### config.mk
export PLATFORM = asap7
export DESIGN_NAME = core_run_ctrl
export DESIGN_NICKNAME = d
export VERILOG_FILES = /design/src/rtl/core_run_pkg.sv /design/src/rtl/core_run_cnt.sv /design/src/rtl/core_run_ctrl.sv
export SDC_FILE = /design/constraint.sdc
export NUM_CORES = 1
export LEC_CHECK = 0
export BUFFER_PORTS_ARGS = -buffer_cell BUFx3_ASAP7_75t_R
export CORE_MARGIN = 1
export CORE_UTILIZATION = 45
export CORNER = BC
export CTS_BUF_LIST = BUFx8_ASAP7_75t_R
export DETAILED_ROUTE_END_ITERATION = 10
export MAX_ROUTING_LAYER = M5
export PLACE_DENSITY = 0.7
export SYNTH_ARGS = -nofsm -noshare
export SYNTH_HDL_FRONTEND = slang
export SYNTH_SLANG_ARGS = --single-unit
### constraint.sdc
# times in ps, capacitances in fF
create_clock -name clk -period 270 [get_ports clk]
set_input_delay 27 -clock clk [delete_from_list [all_inputs] [get_ports clk]]
set_output_delay 27 -clock clk [all_outputs]
set_load 5 [all_outputs]
### src/rtl/core_run_pkg.sv
// ============================================================================
// core_run_pkg : shared run-controller state encoding and default parameters
// Rev 1.0
// ============================================================================
`default_nettype none

package core_run_pkg;

  typedef enum logic [2:0] {
    IDLE    = 3'd0,
    RESET   = 3'd1,
    RUN     = 3'd2,
    DONE    = 3'd3,
    TIMEOUT = 3'd4,
    STALL   = 3'd5
  } run_state_t;

  localparam int DEF_RST_CYCLES  = 3;
  localparam int DEF_MAX_CYCLES  = 1000;
  localparam int DEF_STALL_LIMIT = 16;

endpackage

`default_nettype wire

### src/rtl/core_run_cnt.sv
// ============================================================================
// core_run_cnt : up-counter with synchronous clear (priority) and enable
// Rev 1.0
// ============================================================================
`default_nettype none

module core_run_cnt
  import core_run_pkg::*;
#(
  parameter int CNT_W = 32
) (
  input  logic             clk,
  input  logic             rst,
  input  logic             clr,
  input  logic             en,
  output logic [CNT_W-1:0] q
);

  always_ff @(posedge clk or posedge rst) begin
    if (rst)
      q <= '0;
    else if (clr)
      q <= '0;
    else if (en)
      q <= q + CNT_W'(1);
  end

endmodule

`default_nettype wire

### src/rtl/core_run_ctrl.sv
// ============================================================================
// core_run_ctrl : holds core reset after start, runs the core, and ends the
//                 run on halt-PC retire, cycle budget or retire stall
// Rev 1.0
// ============================================================================
`default_nettype none

module core_run_ctrl
  import core_run_pkg::*;
#(
  parameter int RST_CYCLES  = DEF_RST_CYCLES,
  parameter int MAX_CYCLES  = DEF_MAX_CYCLES,
  parameter int STALL_LIMIT = DEF_STALL_LIMIT,
  parameter int PC_W        = 32,
  parameter int CNT_W       = 32
) (
  input  logic             clk,
  input  logic             rst,
  input  logic             start,
  input  logic [PC_W-1:0]  halt_pc,
  input  logic [PC_W-1:0]  pc,
  input  logic             retire,
  output logic             core_rst,
  output logic             running,
  output logic             done,
  output logic             timeout,
  output logic             stalled,
  output logic [CNT_W-1:0] cycle_cnt,
  output logic [CNT_W-1:0] retire_cnt
);

  localparam logic [CNT_W-1:0] PHASE_LAST = CNT_W'(RST_CYCLES - 1);
  localparam logic [CNT_W-1:0] CYCLE_LAST = CNT_W'(MAX_CYCLES - 1);
  localparam logic [CNT_W-1:0] STALL_LAST = CNT_W'(STALL_LIMIT - 1);

  run_state_t       state, next_state;
  logic [CNT_W-1:0] phase_cnt;
  logic [CNT_W-1:0] stall_cnt;
  logic             in_run;
  logic             terminal;
  logic             start_ok;
  logic             halt_hit;
  logic             budget_hit;
  logic             stall_hit;

  assign in_run     = (state == RUN);
  assign terminal   = (state == DONE) || (state == TIMEOUT) || (state == STALL);
  assign start_ok   = start && ((state == IDLE) || terminal);
  assign halt_hit   = retire && (pc == halt_pc);
  assign budget_hit = (cycle_cnt == CYCLE_LAST);
  assign stall_hit  = !retire && (stall_cnt == STALL_LAST);

  core_run_cnt #(.CNT_W(CNT_W)) u_phase_cnt (
    .clk (clk),
    .rst (rst),
    .clr (start_ok),
    .en  (state == RESET),
    .q   (phase_cnt)
  );

  core_run_cnt #(.CNT_W(CNT_W)) u_cycle_cnt (
    .clk (clk),
    .rst (rst),
    .clr (start_ok),
    .en  (in_run),
    .q   (cycle_cnt)
  );

  core_run_cnt #(.CNT_W(CNT_W)) u_retire_cnt (
    .clk (clk),
    .rst (rst),
    .clr (start_ok),
    .en  (in_run && retire),
    .q   (retire_cnt)
  );

  // Any retire restarts the idle-cycle count, so it measures consecutive gaps.
  core_run_cnt #(.CNT_W(CNT_W)) u_stall_cnt (
    .clk (clk),
    .rst (rst),
    .clr (start_ok || (in_run && retire)),
    .en  (in_run && !retire),
    .q   (stall_cnt)
  );

  always_ff @(posedge clk or posedge rst) begin
    if (rst)
      state <= IDLE;
    else
      state <= next_state;
  end

  always_comb begin
    next_state = state;
    case (state)
      IDLE:    if (start) next_state = RESET;
      RESET:   if (phase_cnt == PHASE_LAST) next_state = RUN;
      RUN: begin
        if (halt_hit)        next_state = DONE;
        else if (budget_hit) next_state = TIMEOUT;
        else if (stall_hit)  next_state = STALL;
      end
      DONE, TIMEOUT, STALL: if (start) next_state = RESET;
      default: next_state = IDLE;
    endcase
  end

  // Outputs decode the state register only, so they change solely on edges.
  always_comb begin
    core_rst = 1'b1;
    running  = 1'b0;
    done     = 1'b0;
    timeout  = 1'b0;
    stalled  = 1'b0;
    case (state)
      RUN: begin
        core_rst = 1'b0;
        running  = 1'b1;
      end
      DONE:    done    = 1'b1;
      TIMEOUT: timeout = 1'b1;
      STALL:   stalled = 1'b1;
      default: ;
    endcase
  end

endmodule

`default_nettype wire

Yosys cells after proc, flatten, opt, wreduce, memory -nomap -nowiden

Index checks and enable logic that the tools add are counted.

Flip-flop bits (word level): 131
Latch bits: 0
RAM bits: 0
ROM bits: 0
Bits of input ports: 68
Output and inout port bits: 69
Logic and storage cells: 57
Memories: 0

$add $sub $neg: 4
Multipliers: 0
Div/mod/pow operators: 0
Order comparisons: 0
Eq/ne operators: 12
Shift operators: 0
Multiplexer cells: 19
Bitwise gates (word level): 0
Reductions and logical operators: 17

Operators with widths:

| operator              | count |
|---|---|
| $mux 32               | 8 |
| $add 32x1->32 const B | 4 |
| $eq 32x10->1 const B  | 1 |
| $eq 32x2->1 const B   | 1 |
| $eq 32x32->1          | 1 |
| $eq 32x4->1 const B   | 1 |
| $mux 3                | 5 |
| $pmux 3 s3            | 1 |
| $reduce_bool 2->1     | 4 |
| $eq 3x2->1 const B    | 2 |
| $eq 3x3->1 const B    | 2 |
| $logic_and 1x1->1     | 5 |
| $mux 1                | 5 |
| $logic_or 1x1->1      | 4 |
| $ne 4x1->1 const B    | 1 |
| $reduce_or 4->1       | 1 |
| $eq 3x1->1 const B    | 1 |
| $logic_not 3->1       | 1 |
| $reduce_and 3->1      | 1 |
| $ne 2x1->1 const B    | 1 |
| $ne 2x2->1 const B    | 1 |
| $logic_not 1->1       | 1 |

Longest topological paths before layout

Gate-level depths: netlist of run 1.

Depth after elaboration: 7
Gate-level depth with buffers: 9
Depth with buffers taken out: 7

Modules after synthesis

From an unflattened synthesis of run 1, not the netlist that was laid out.

Cell total of the unflattened synthesis: 863
Area, all modules: 118.535 um^2

Modules (own cells, without submodules):

| module        | times used | cells each | area an instance (um^2) | sequential area each (um^2) |
|---|---|---|---|---|
| core_run_cnt  | 4          | 185        | 26.171                  | 12.131 |
| core_run_ctrl | 1          | 123        | 13.851                  | 1.137 |

Worst setup path after synthesis of run 1

OpenSTA, ideal clock, no wires.

Kind: reg2reg
Start point: register u_stall_cnt.q[0]
End point: register u_stall_cnt.q[29]
Library setup time: 14.6 ps
Arrival: 272.3 ps
Data required time: 255.4 ps
Slack: -16.8 ps
Cell stages (with the launch flop): 9
Path buffers: 1
Period minus slack after synthesis: 286.8 ps
Cell sequence: DFFASRHQNx1 > OR4x1 > OR3x1 > OR5x1 > BUFx3 > OR4x1 > OR4x1 > XOR2x2 > AND2x4

Longest elaborated chain between the ends: 3

RTL lines:

| item                   | line               | text |
|---|---|---|
| from (decl)            | core_run_cnt.sv:16 | `output logic [CNT_W-1:0] q` |
| from (signal assigned) | core_run_cnt.sv:25 | `q <= q + CNT_W'(1);` |
| $add 32x1->32          | core_run_cnt.sv:25 |  |
| $mux 32                | core_run_cnt.sv:24 | `else if (en)` |
| $mux 32                | core_run_cnt.sv:22 | `else if (clr)` |

No other way between the ends. The select of a mux whose other input is x is not followed.
A chain may end at the register's enable or synchronous reset.

Worst setup path after layout of run 1

Start point: register u_stall_cnt.q[14]
End point: register u_stall_cnt.q[26]

Same word-level chain as after synthesis.

==> summary.txt, run 1 <==
Timing
  – Final hold vios: 0
  – Slew headroom: 52.0%
  – Worst Max-Slew Pin Slew: 153 ps
  – Clk_skew: 4.75 ps
  – Tcrit/Tclk final: 98.2%
  – Tmin final: 265 ps
  – Final worst slack: 4.93 ps
  – Slew Viols, Final: 0
  – Post-Route Setup TNS: 0 ps
  – # setup viols final: 0
  – RSZ-0062 raised after global routing: no
  – Max Fclk: 3770 MHz

Synth
  – Register area share after synthesis: 44.8%
  – Post-synth top area cell: DFFASRHQNx1
  – Post-synthesis adder-cell area fraction: 0%
  – Compound-Gate Fraction of Synth Area: 11.1%
  – Synthesized netlist cell count: 772
  – Synth top area share: 44.8%
  – Largest family of logic cells by synthesized area: simple AND/OR/NAND/NOR gates
  – Synth top cells by count: DFFASRHQNx1 (131), INVx1 (104), OR3x1 (64), AND3x1 (62), AND2x2 (52)
  – Synth cell types: 31
  – Syn avg cell area: 0.144 µm²
  – Post-synthesis async set-or-reset flop share: 100%
  – Post-synthesis xor/xnor area fraction: 9.84%
  – #FFs+latches synth: 131
  – Post-synth top flop: DFFASRHQNx1
  – YS warnings: 1
  – Post-synthesis simple-gate area fraction: 28.3%
  – Top-count cell post-synth: DFFASRHQNx1
  – Mapped Area: 111 µm²
  – Synth area leaders: DFFASRHQNx1 (45%), XNOR2x2 (6.9%), OR3x1 (5.1%), AND3x1 (4.9%), OAI21x1 (4.2%)

Worst setup path
  – Reg2reg setup slack: 5 ps
  – CP arrival: 297 ps
  – Reg-to-Reg End: u_stall_cnt.q[26]
  – Crit-path cells: OR4x1, OR3x1, OR5x1, BUFx3, OR4x1, OR5x1, AOI21x1
  – CP max stage delay: 51 ps
  – Crit Path Max Fanout: 7
  – Critical R2R Launch: u_stall_cnt.q[14]
  – Crit Path Category: reg -> reg
  – CP required: 302 ps
  – WP depth: 7
  – Worst reg-to-reg path cell count: 7
  – Startpoint types: flip-flop
  – Slowest CP cell: DFFASRHQNx1
  – CP top delay family: simple AND/OR/NAND/NOR gates
  – WP buf/inv: 1
  – Endpoint class of the critical path: flip-flop

CTS
  – Clock Pin Slew Worst Setup and Hold Paths: 13 ps
  – H-tree levels: 4
  – Root buf cell: BUFx8
  – TritonCTS buffer count: 17
  – Clk Latency, worst-skew pair: 49 ps
  – CTS tree: built
  – CTS resizes: 0
  – Cts hold-fix bufs: 1
  – Clk buf depth: 2
  – CTS Sinks: 131
  – Setup Fix Bufs, Post-CTS: 0

GRT
  – Total grt overflow: 0
  – Global-route wire length before repair: 3.65 mm
  – Largest net degree at the start of global routing: 77
  – All-Layer GR Usage: 11.3%
  – Number of global-route vias before repair: 7,474

Routing
  – Vias: 8,251
  – DR DRC count: 0
  – Routed len/inst: 1.84 µm
  – M3 WL: 1.05 mm
  – WL M4: 209 µm
  – Final ANT Viol Nets: 0
  – Vias/cell: 6.75
  – Initial drt markers: 179
  – Post-route M2 wirelength: 944 µm
  – Drt pass-1 iters: 4
  – WL final: 2.25 mm

Power and ir drop
  – Seq pwr share: 29.7%
  – Reported leakage power: 78.3 nW
  – Logic pwr share: 38.0%
  – Final Power: 2.00 mW
  – Psw: 0.816 mW
  – Clock group share of total power: 32.2%
  – VDD IR max: 5.98 mV
  – Pwr Density: 14,300 nW/µm²
  – Switch share: 40.8%
  – Pint: 1.19 mW

Die
  – Initial Util: 46.0%
  – Core Area: 241 µm²
  – Die height: 17.7 µm
  – Die footprint: 313 µm²
  – Core Rows: 57
  – Chip width: 17.7 µm
  – Io pins: 137

Cells and area
  – Layout net count: 1,165
  – Layout overhead on the synthesized area: 26.4%
  – Fill count: 1,270
  – Diode count: 0
  – Layout cell share with drive strength beyond 1: 36.2%

Place
  – PortBufs: 136
  – Dpl hpwl: 1.72 mm
  – Final Wtd Congestion: 0.609
  – DP Worst Slack: 10.4 ps

Hold path
  – Hold_sp: start
  – Worst Hold End: state[1]
  – Worst hold path class: in -> reg
  – Hold Path Stages: 4

Job
  – Max Cap Viol: 0

Run status
  – Outcome: complete, no violations
[final cells by class]
| type | count | area, µm² | area share [%] |
|---|---|---|---|
| flip-flops and latches | 131 | 49.7 | 35.4 |
| multi-input cells | 510 | 54.7 | 39.0 |
| well taps | 114 | 3.32 | 2.37 |
| inverters | 104 | 4.59 | 3.28 |
| tie cells | 131 | 5.73 | 4.09 |
| clock inverters | 12 | 0.991 | 0.708 |
| repair buffers | 202 | 17.8 | 12.7 |
| clock buffers | 19 | 3.32 | 2.37 |
[flip-flops by register name (all words and copies together), names as in the netlist]
name,count
u_cycle_cnt.q,32
u_phase_cnt.q,32
state,3
u_retire_cnt.q,32
u_stall_cnt.q,32
[power by group through the flow]
stage / registers (mW) / clock network, mW / logic [mW]
after floorplan: 0.617 / 0 / 0.582
after global placement: 0.606 / 0 / 0.760
after detailed placement: 0.605 / 0 / 0.764
after CTS: 0.596 / 0.651 / 0.765
after global routing: 0.600 / 0.674 / 0.796
final: 0.596 / 0.645 / 0.762
[worst max path at each step]
stage | from | end
6_report | u_stall_cnt.q[14] | u_stall_cnt.q[26]
5_1_grt | u_phase_cnt.q[4] | u_phase_cnt.q[29]
4_1_cts | u_phase_cnt.q[4] | u_phase_cnt.q[29]
3_5_place_dp | u_stall_cnt.q[14] | u_stall_cnt.q[28]
3_3_place_gp | u_stall_cnt.q[14] | u_stall_cnt.q[26]
2_1_floorplan | u_stall_cnt.q[0] | u_stall_cnt.q[29]
[metal layers]
layer  up-vias  GRT usage (%)  part of all wire, %
M3         425           16.0                   47
M1        3192              -                    -
M6           0              -                    0
M5           0           2.15                  2.1
M7           -              -                    0
M2        4574           22.6                   42
M4          60           2.23                  9.3
[worst min-delay path, delay by kind of cell]
| kind | cells | cell delay (ps) |
|---|---|---|
| compound gates | 3 | 25 |
| buf+inv | 1 | 12 |
[layout by cell type, fill, tap and decap left out, drive strengths merged, types with 23 or more instances in the layout]
| master | Yosys | layout |
|---|---|---|
| BUF | 26 | 221 |
| DFFASRHQN | 131 | 131 |
| TIEHI | 1 | 131 |
| INV | 104 | 116 |
| OR3 | 64 | 64 |
| AND3 | 62 | 62 |
| AND2 | 53 | 53 |
| XNOR2 | 48 | 48 |
| OR4 | 44 | 44 |
| OAI21 | 40 | 40 |
| NAND2 | 30 | 30 |
| OR2 | 23 | 23 |
[kinds of logic (layout without fill, tap and decap cells)]
logic type      count (synthesis)  in the layout
flops                         131            131
compound gates                105            105
buf+inv                       130            337
simple gates                  337            337
xor+xnor                       68             68
other cells                     1            131
[per-stage QoR]
step                      util, %  hold WS [ps]  cells  cell area (µm²)
final                        58.1          5.94   1223              140
after global routing         58.1          3.87   1223              140
after CTS                    58.1          4.21   1223              140
after detailed placement     56.3          40.9   1191              136
after global placement       56.3          40.7   1191              136
after floorplan                 -          37.5    902              117
(Power assumes the default switching activity.)
==> inputs of run 2 (changes only) <==
--- a/config.mk
+++ b/config.mk
@@ -5,6 +5,7 @@
 export SDC_FILE = /design/constraint.sdc
 export NUM_CORES = 1
 export LEC_CHECK = 0
+export ABC_AREA = 1
 export BUFFER_PORTS_ARGS = -buffer_cell BUFx3_ASAP7_75t_R
 export CORE_MARGIN = 1
 export CORE_UTILIZATION = 45
@@ -12,7 +13,7 @@
 export CTS_BUF_LIST = BUFx8_ASAP7_75t_R
 export DETAILED_ROUTE_END_ITERATION = 10
 export MAX_ROUTING_LAYER = M5
-export PLACE_DENSITY = 0.7
+export PLACE_DENSITY = 0.68
 export SYNTH_ARGS = -nofsm -noshare
 export SYNTH_HDL_FRONTEND = slang
 export SYNTH_SLANG_ARGS = --single-unit
==> summary.txt, run 2 <==
Run status
  – Outcome: complete, no violations

Place
  – Dpl hpwl: 2.45 mm
  – Final Wtd Congestion: 0.657
  – Dpl cells: 1,576
  – PortBufs: 136

Routing
  – WL final: 3.10 mm
  – Initial drt markers: 218
  – Routed len/inst: 1.93 µm
  – Vias: 10,900
  – Vias/cell: 6.80
  – Drt pass-1 iters: 4
  – Final ANT Viol Nets: 0
  – DR DRC count: 0

Timing
  – Tmin final: 260 ps
  – Hold_ws: 12.1 ps
  – Clk_skew: 3.33 ps
  – Tcrit/Tclk final: 96.4%
  – Final hold vios: 0
  – Slew headroom: 71.5%
  – Max Fclk: 3840 MHz
  – Slew Viols, Final: 0
  – Worst Max-Slew Pin Slew: 91.1 ps
  – Post-Route Setup TNS: 0 ps
  – # setup viols final: 0
  – RSZ-0062 raised after global routing: no

Synth
  – #FFs+latches synth: 131
  – Post-synth top flop: DFFASRHQNx1
  – Post-synth top area cell: DFFASRHQNx1
  – YS warnings: 1
  – Mapped Area: 144 µm²
  – Top-count cell post-synth: INVx1
  – Synth top cells by count: INVx1 (193), NOR2x1 (170), NAND2x1 (150), DFFASRHQNx1 (131), AND3x1 (113)
  – Synth cell types: 34
  – Synth area leaders: DFFASRHQNx1 (34%), NOR2x1 (10%), NAND2x1 (9.1%), AND3x1 (6.8%), INVx1 (5.8%)
  – Syn avg cell area: 0.121 µm²
  – Register area share after synthesis: 34.4%
  – Synth top area share: 34.4%
  – Post-synthesis async set-or-reset flop share: 100%
  – Synthesized netlist cell count: 1,190

GRT
  – Largest net degree at the start of global routing: 44
  – Global routing usage on M4: 3.30%
  – Global-route wire length before repair: 4.95 mm
  – Number of global-route vias before repair: 10,200
  – Total grt overflow: 0
  – GR Layer Usage M2: 22.3%
  – All-Layer GR Usage: 12.7%
  – Grt peak-use layer: M2
  – M3 GRT Util: 19.8%

CTS
  – Clock Pin Slew Worst Setup and Hold Paths: 12 ps
  – Clk Latency, worst-skew pair: 49 ps
  – CTS tree: built
  – Clk buf depth: 2
  – Root buf cell: BUFx8
  – CTS Sinks: 131
  – H-tree levels: 4
  – TritonCTS buffer count: 17
  – Setup Fix Bufs, Post-CTS: 0

Cells and area
  – Layout overhead on the synthesized area: 17.6%
  – Highest-count cells in the layout ignoring fill and taps: INVx1 (195), NOR2x1 (170), NAND2x1 (150)
  – Layout net count: 1,534
  – Layout cell share with drive strength beyond 1: 21.2%
  – Diode count: 0
  – Commonest non-fill, non-tap cell in the layout: INVx1
  – Non-Filler Instances: 1,608
  – Post-layout util: 53.3%
  – Fill count: 1,774

Worst setup path
  – Critical R2R Launch: state[2]
  – Crit Path Max Fanout: 34
  – Crit Path Category: reg -> reg
  – Critical path origin: state[2]
  – Endpoint class of the critical path: flip-flop
  – CP required: 304 ps
  – CP arrival: 295 ps
  – Startpoint types: flip-flop

Power and ir drop
  – Reported leakage power: 88.6 nW
  – VDD IR max: 5.82 mV
  – Pwr Density: 12,400 nW/µm²

Die
  – Chip width: 19.9 µm
  – Io pins: 137
  – Initial Util: 45.4%
  – Die footprint: 397 µm²
  – Die height: 19.9 µm
  – Core Area: 319 µm²
  – Core Rows: 66

Hold path
  – Worst hold path class: in -> reg
  – Hold_sp: start

Job
  – Max Cap Viol: 0
==> run 2: cell types whose count changed in the layout (fill, tap and decap cells not counted), sizes merged, moves of 20 or more <==
| cell | delta |
|---|---|
| AND3 | +51 |
| AO21 | +28 |
| AOI21 | +33 |
| BUF | -43 |
| INV | +89 |
| NAND2 | +123 |
| NAND3 | +23 |
| NOR2 | +159 |
| NOR3 | +20 |
| OR3 | -62 |
| OR4 | -23 |
| XNOR2 | -40 |
==> run 2: final timing paths <==
check | slack (ps) | end | cells past startpoint
max | 10 | u_phase_cnt.q[15] | 8
min | 12 | u_cycle_cnt.q[3] | 4
max reg2reg | 10 | u_phase_cnt.q[15] | 8
min reg2reg | 43 | u_phase_cnt.q[2] | 1
max in group asynchronous | 189 | u_stall_cnt.q[24] | 5
min in group asynchronous | 14 | u_retire_cnt.q[20] | 4
==> run 2: kinds of logic (layout without fill, tap and decap cells) <==
kind of cell / after synthesis / in the layout / share of synthesized area [%]
AO/OA/AOI/OAI: 200 / 200 / 15.5
XOR/XNOR: 21 / 21 / 2.33
buffers and inverters: 227 / 383 / 7.64
flip-flops: 131 / 131 / 34.4
other: 1 / 131 / 0.0303
AND/OR/NAND/NOR: 610 / 610 / 40.1
==> run 2: per-layer routing <==
layer	part of all wire [%]	wire length, µm	vias to the layer above
M7	0	0	-
M4	9.5	295	86
M1	-	-	4292
M5	2.7	85	0
M6	0	0	0
M3	49	1530	576
M2	38	1190	5982
==> run 2: area by class of cell <==
type | instances | area [µm²] | area share, %
tie cells | 131 | 5.73 | 3.37
clock inverters | 8 | 0.467 | 0.275
multi-input cells | 831 | 83.7 | 49.3
repair buffers | 157 | 14.1 | 8.27
inverters | 197 | 8.70 | 5.12
clock buffers | 21 | 3.67 | 2.16
flip-flops and latches | 131 | 49.7 | 29.2
well taps | 132 | 3.85 | 2.27
==> run 2: critical path, stage by stage (launching register included) <==
cell and delay [ps]:
DFFASRHQNx1 49, INVx2 17, NOR2x1 18, AO21x1 25, OAI21x1 22, BUFx3 22, BUFx4 43, OA21x2 24
OA21x2 15
==> run 2: timing repair <==
| action | CTS | global route |
|---|---|---|
| resized for setup | 0 | 1 |
| endpoints found under the hold margin | 32 | 1 |
| hold buffers | 2 | 1 |
| endpoints found under the setup margin | 0 | 3 |
==> run 2: report_power, final <==
| part | internal (mW) | switching, mW |
|---|---|---|
| logic | 0.318 | 0.615 |
| registers | 0.483 | 0.0504 |
| clock network | 0.359 | 0.275 |
| total | 1.16 | 0.941 |
==> run 2: through the flow <==
step                      worst slack, ps  power (mW)  instance area [µm²]
after floorplan                      20.8        1.30                  150
after detailed placement             9.27        1.48                  166
after global placement               13.1        1.48                  166
after CTS                            7.25        2.11                  170
after global routing                 2.38        2.18                  170
final                                9.84        2.10                  170
==> inputs of run 3 (changes only) <==
--- a/config.mk
+++ b/config.mk
@@ -14,6 +14,9 @@
 export DETAILED_ROUTE_END_ITERATION = 10
 export MAX_ROUTING_LAYER = M5
 export PLACE_DENSITY = 0.68
+export SETUP_SLACK_MARGIN = 10.0
 export SYNTH_ARGS = -nofsm -noshare
 export SYNTH_HDL_FRONTEND = slang
+export SYNTH_HIERARCHICAL = 1
+export SYNTH_MINIMUM_KEEP_SIZE = 0
 export SYNTH_SLANG_ARGS = --single-unit
==> summary.txt, run 3 <==
Run status
  – Outcome: complete, no violations

Synth
  – Post-synth top area cell: DFFASRHQNx1
  – Mapped Area: 170 µm²
  – Post-synthesis async set-or-reset flop share: 100%
  – Synth top area share: 29.2%
  – Synth area leaders: DFFASRHQNx1 (29%), NOR2x1 (16%), NAND2x1 (11%), NAND3x1 (6.0%), INVx1 (5.2%)
  – Syn avg cell area: 0.121 µm²
  – Synth top cells by count: NOR2x1 (309), NAND2x1 (223), INVx1 (203), DFFASRHQNx1 (131), OAI21x1 (73)
  – Top-count cell post-synth: NOR2x1
  – #FFs+latches synth: 131
  – Register area share after synthesis: 29.2%
  – Post-synth top flop: DFFASRHQNx1
  – Synth cell types: 34
  – Synthesized netlist cell count: 1,398
  – YS warnings: 36

Place
  – Dpl hpwl: 2.87 mm
  – Final Wtd Congestion: 0.620
  – DP Area: 191 µm²
  – DP Worst Slack: 3.37 ps
  – Dpl cells: 1,787
  – PortBufs: 136

Timing
  – Final hold vios: 0
  – Slew Viols, Final: 0
  – # setup viols final: 0
  – Final worst slack: 14.0 ps
  – Max Fclk: 3910 MHz
  – Tcrit/Tclk final: 94.8%
  – Hold_ws: 8.21 ps
  – RSZ-0062 raised after global routing: yes
  – Slew headroom: 64.8%
  – Clk_skew: 3.96 ps
  – Tmin final: 256 ps
  – Post-Route Setup TNS: 0 ps
  – Worst Max-Slew Pin Slew: 112 ps

Routing
  – Routed len/inst: 1.89 µm
  – Vias: 12,000
  – WL final: 3.53 mm
  – WL M4: 309 µm
  – Final ANT Viol Nets: 0
  – Drt pass-1 iters: 4
  – Initial drt markers: 159
  – M3 WL: 1.72 mm
  – DR DRC count: 0
  – Post-route M2 wirelength: 1.45 mm
  – Vias/cell: 6.44

Worst setup path
  – CP required: 304 ps
  – Startpoint types: flip-flop
  – CP arrival: 290 ps
  – Crit Path Max Fanout: 6
  – CP top delay family: simple AND/OR/NAND/NOR gates
  – Most frequent CP cell: NOR2x2
  – CP max stage delay: 52 ps
  – Crit-path cells: INVx3, AND3x4, NOR2x2, OAI21x1, AND2x4, INVx4, NAND2x2, INVx5, NOR2x2, NAND3x2, INVx2, NAND2x1, AND3x1
  – Critical path origin: state[1]
  – Reg2reg setup slack: 14 ps
  – Slowest CP cell: DFFASRHQNx1
  – WP buf/inv: 4
  – Endpoint class of the critical path: flip-flop
  – Crit Path Category: reg -> reg
  – Critical R2R Launch: state[1]

Power and ir drop
  – Pwr Density: 10,700 nW/µm²
  – Reported leakage power: 102 nW
  – Final Power: 2.14 mW
  – VDD IR max: 6.27 mV

CTS
  – TritonCTS buffer count: 17
  – Root buf cell: BUFx8
  – CTS tree: built
  – Clock Pin Slew Worst Setup and Hold Paths: 13 ps
  – H-tree levels: 4
  – Clk Latency, worst-skew pair: 50 ps
  – CTS Sinks: 131
  – Clk buf depth: 2

Die
  – Chip width: 21.4 µm
  – Initial Util: 45.7%
  – Io pins: 137
  – Core Rows: 71
  – Die height: 21.4 µm
  – Die footprint: 459 µm²
  – Core Area: 372 µm²

Cells and area
  – Non-Filler Instances: 1,861
  – Diode count: 0
  – Layout overhead on the synthesized area: 17.6%
  – Highest-count cells in the layout ignoring fill and taps: NOR2x1 (309), NAND2x1 (218), INVx1 (204)
  – Post-layout util: 53.7%
  – Layout cell share with drive strength beyond 1: 24.4%
  – Finished Cell Area: 200 µm²
  – Multi-input gate area: 107 µm²
  – Register Area: 49.7 µm²
  – Layout net count: 1,774
  – Fill count: 2,052
  – Commonest non-fill, non-tap cell in the layout: NOR2x1

GRT
  – All-Layer GR Usage: 12.4%
  – Global-route wire length before repair: 5.62 mm
  – Total grt overflow: 0
  – Largest net degree at the start of global routing: 23
  – Number of global-route vias before repair: 11,300

Job
  – Max Cap Viol: 0

Hold path
  – Worst hold path class: in -> async
## run 3: cell count changes after synthesis, sizes merged, moves of 32 or more
cell   before  now
AND3      113   37
NOR3       22   54
NAND3      23   72
NOR2      171  330
NAND2     153  241
INV       197  232
## run 3: worst register-to-register path: stages, from the launching register on
cell and delay, ps:
DFFASRHQNx1 52, INVx3 12, AND3x4 21, NOR2x2 7, OAI21x1 11, AND2x4 23
INVx4 9, NAND2x2 10, INVx5 10, NOR2x2 20, NAND3x2 27, INVx2 9
NAND2x1 10, AND3x1 18
## run 3: area by class of cell
type / count / area share, %
timing repair buffer: 197 / 8.79
tie: 131 / 2.87
clock inverter: 15 / 0.650
clock buffer: 17 / 1.49
inverter: 232 / 5.47
multi-input combinational: 996 / 53.8
sequential: 131 / 24.9
tap: 142 / 2.07
## run 3: kinds of logic (layout without fill, tap and decap cells)
| group | count (synthesis) | count (layout) | synth area share [%] |
|---|---|---|---|
| xor gates and xnor gates | 18 | 18 | 1.70 |
| and+or+nand+nor | 801 | 801 | 48.9 |
| buffers and inverters | 266 | 461 | 7.91 |
| other | 5 | 131 | 0.129 |
| AOI/OAI and AO/OA | 177 | 177 | 12.1 |
| DFF | 131 | 131 | 29.2 |
## run 3: path summary, 6_finish.rpt
| kind | to | depth (start not counted) |
|---|---|---|
| worst max-delay path | u_phase_cnt/q[12] | 13 |
| worst min-delay path | state[1] | 4 |
| worst max register to register | u_phase_cnt/q[12] | 13 |
| worst min register to register | u_stall_cnt/q[2] | 1 |
| max in group asynchronous | u_cycle_cnt/q[15] | 4 |
| min in group clk | u_retire_cnt/q[0] | 4 |
## run 3: layer usage
| metal | vias up | part of all wire, % | track usage, % |
|---|---|---|---|
| M1 | 4799 | - | - |
| M2 | 6616 | 41 | 22.6 |
| M3 | 511 | 49 | 19.2 |
| M4 | 54 | 8.8 | 3.13 |
| M5 | 0 | 1.3 | 1.58 |
| M6 | 0 | 0 | - |
| M7 | - | 0 | - |
## run 3: report_power, final
group          switching, mW  internal (mW)  leakage [nW]
Combinational          0.621          0.383          85.3
Clock                  0.338          0.317          3.55
Sequential            0.0263          0.450          13.1
## run 3: timing repair
item                                    in CTS  in global routing
endpoints found under the setup margin      20                 31
setup buffers                                7                 33
gates resized for setup                      5                  4
pin swaps                                    4                 15
hold endpoints to repair                     3                  0
hold buffers                                 2                  0
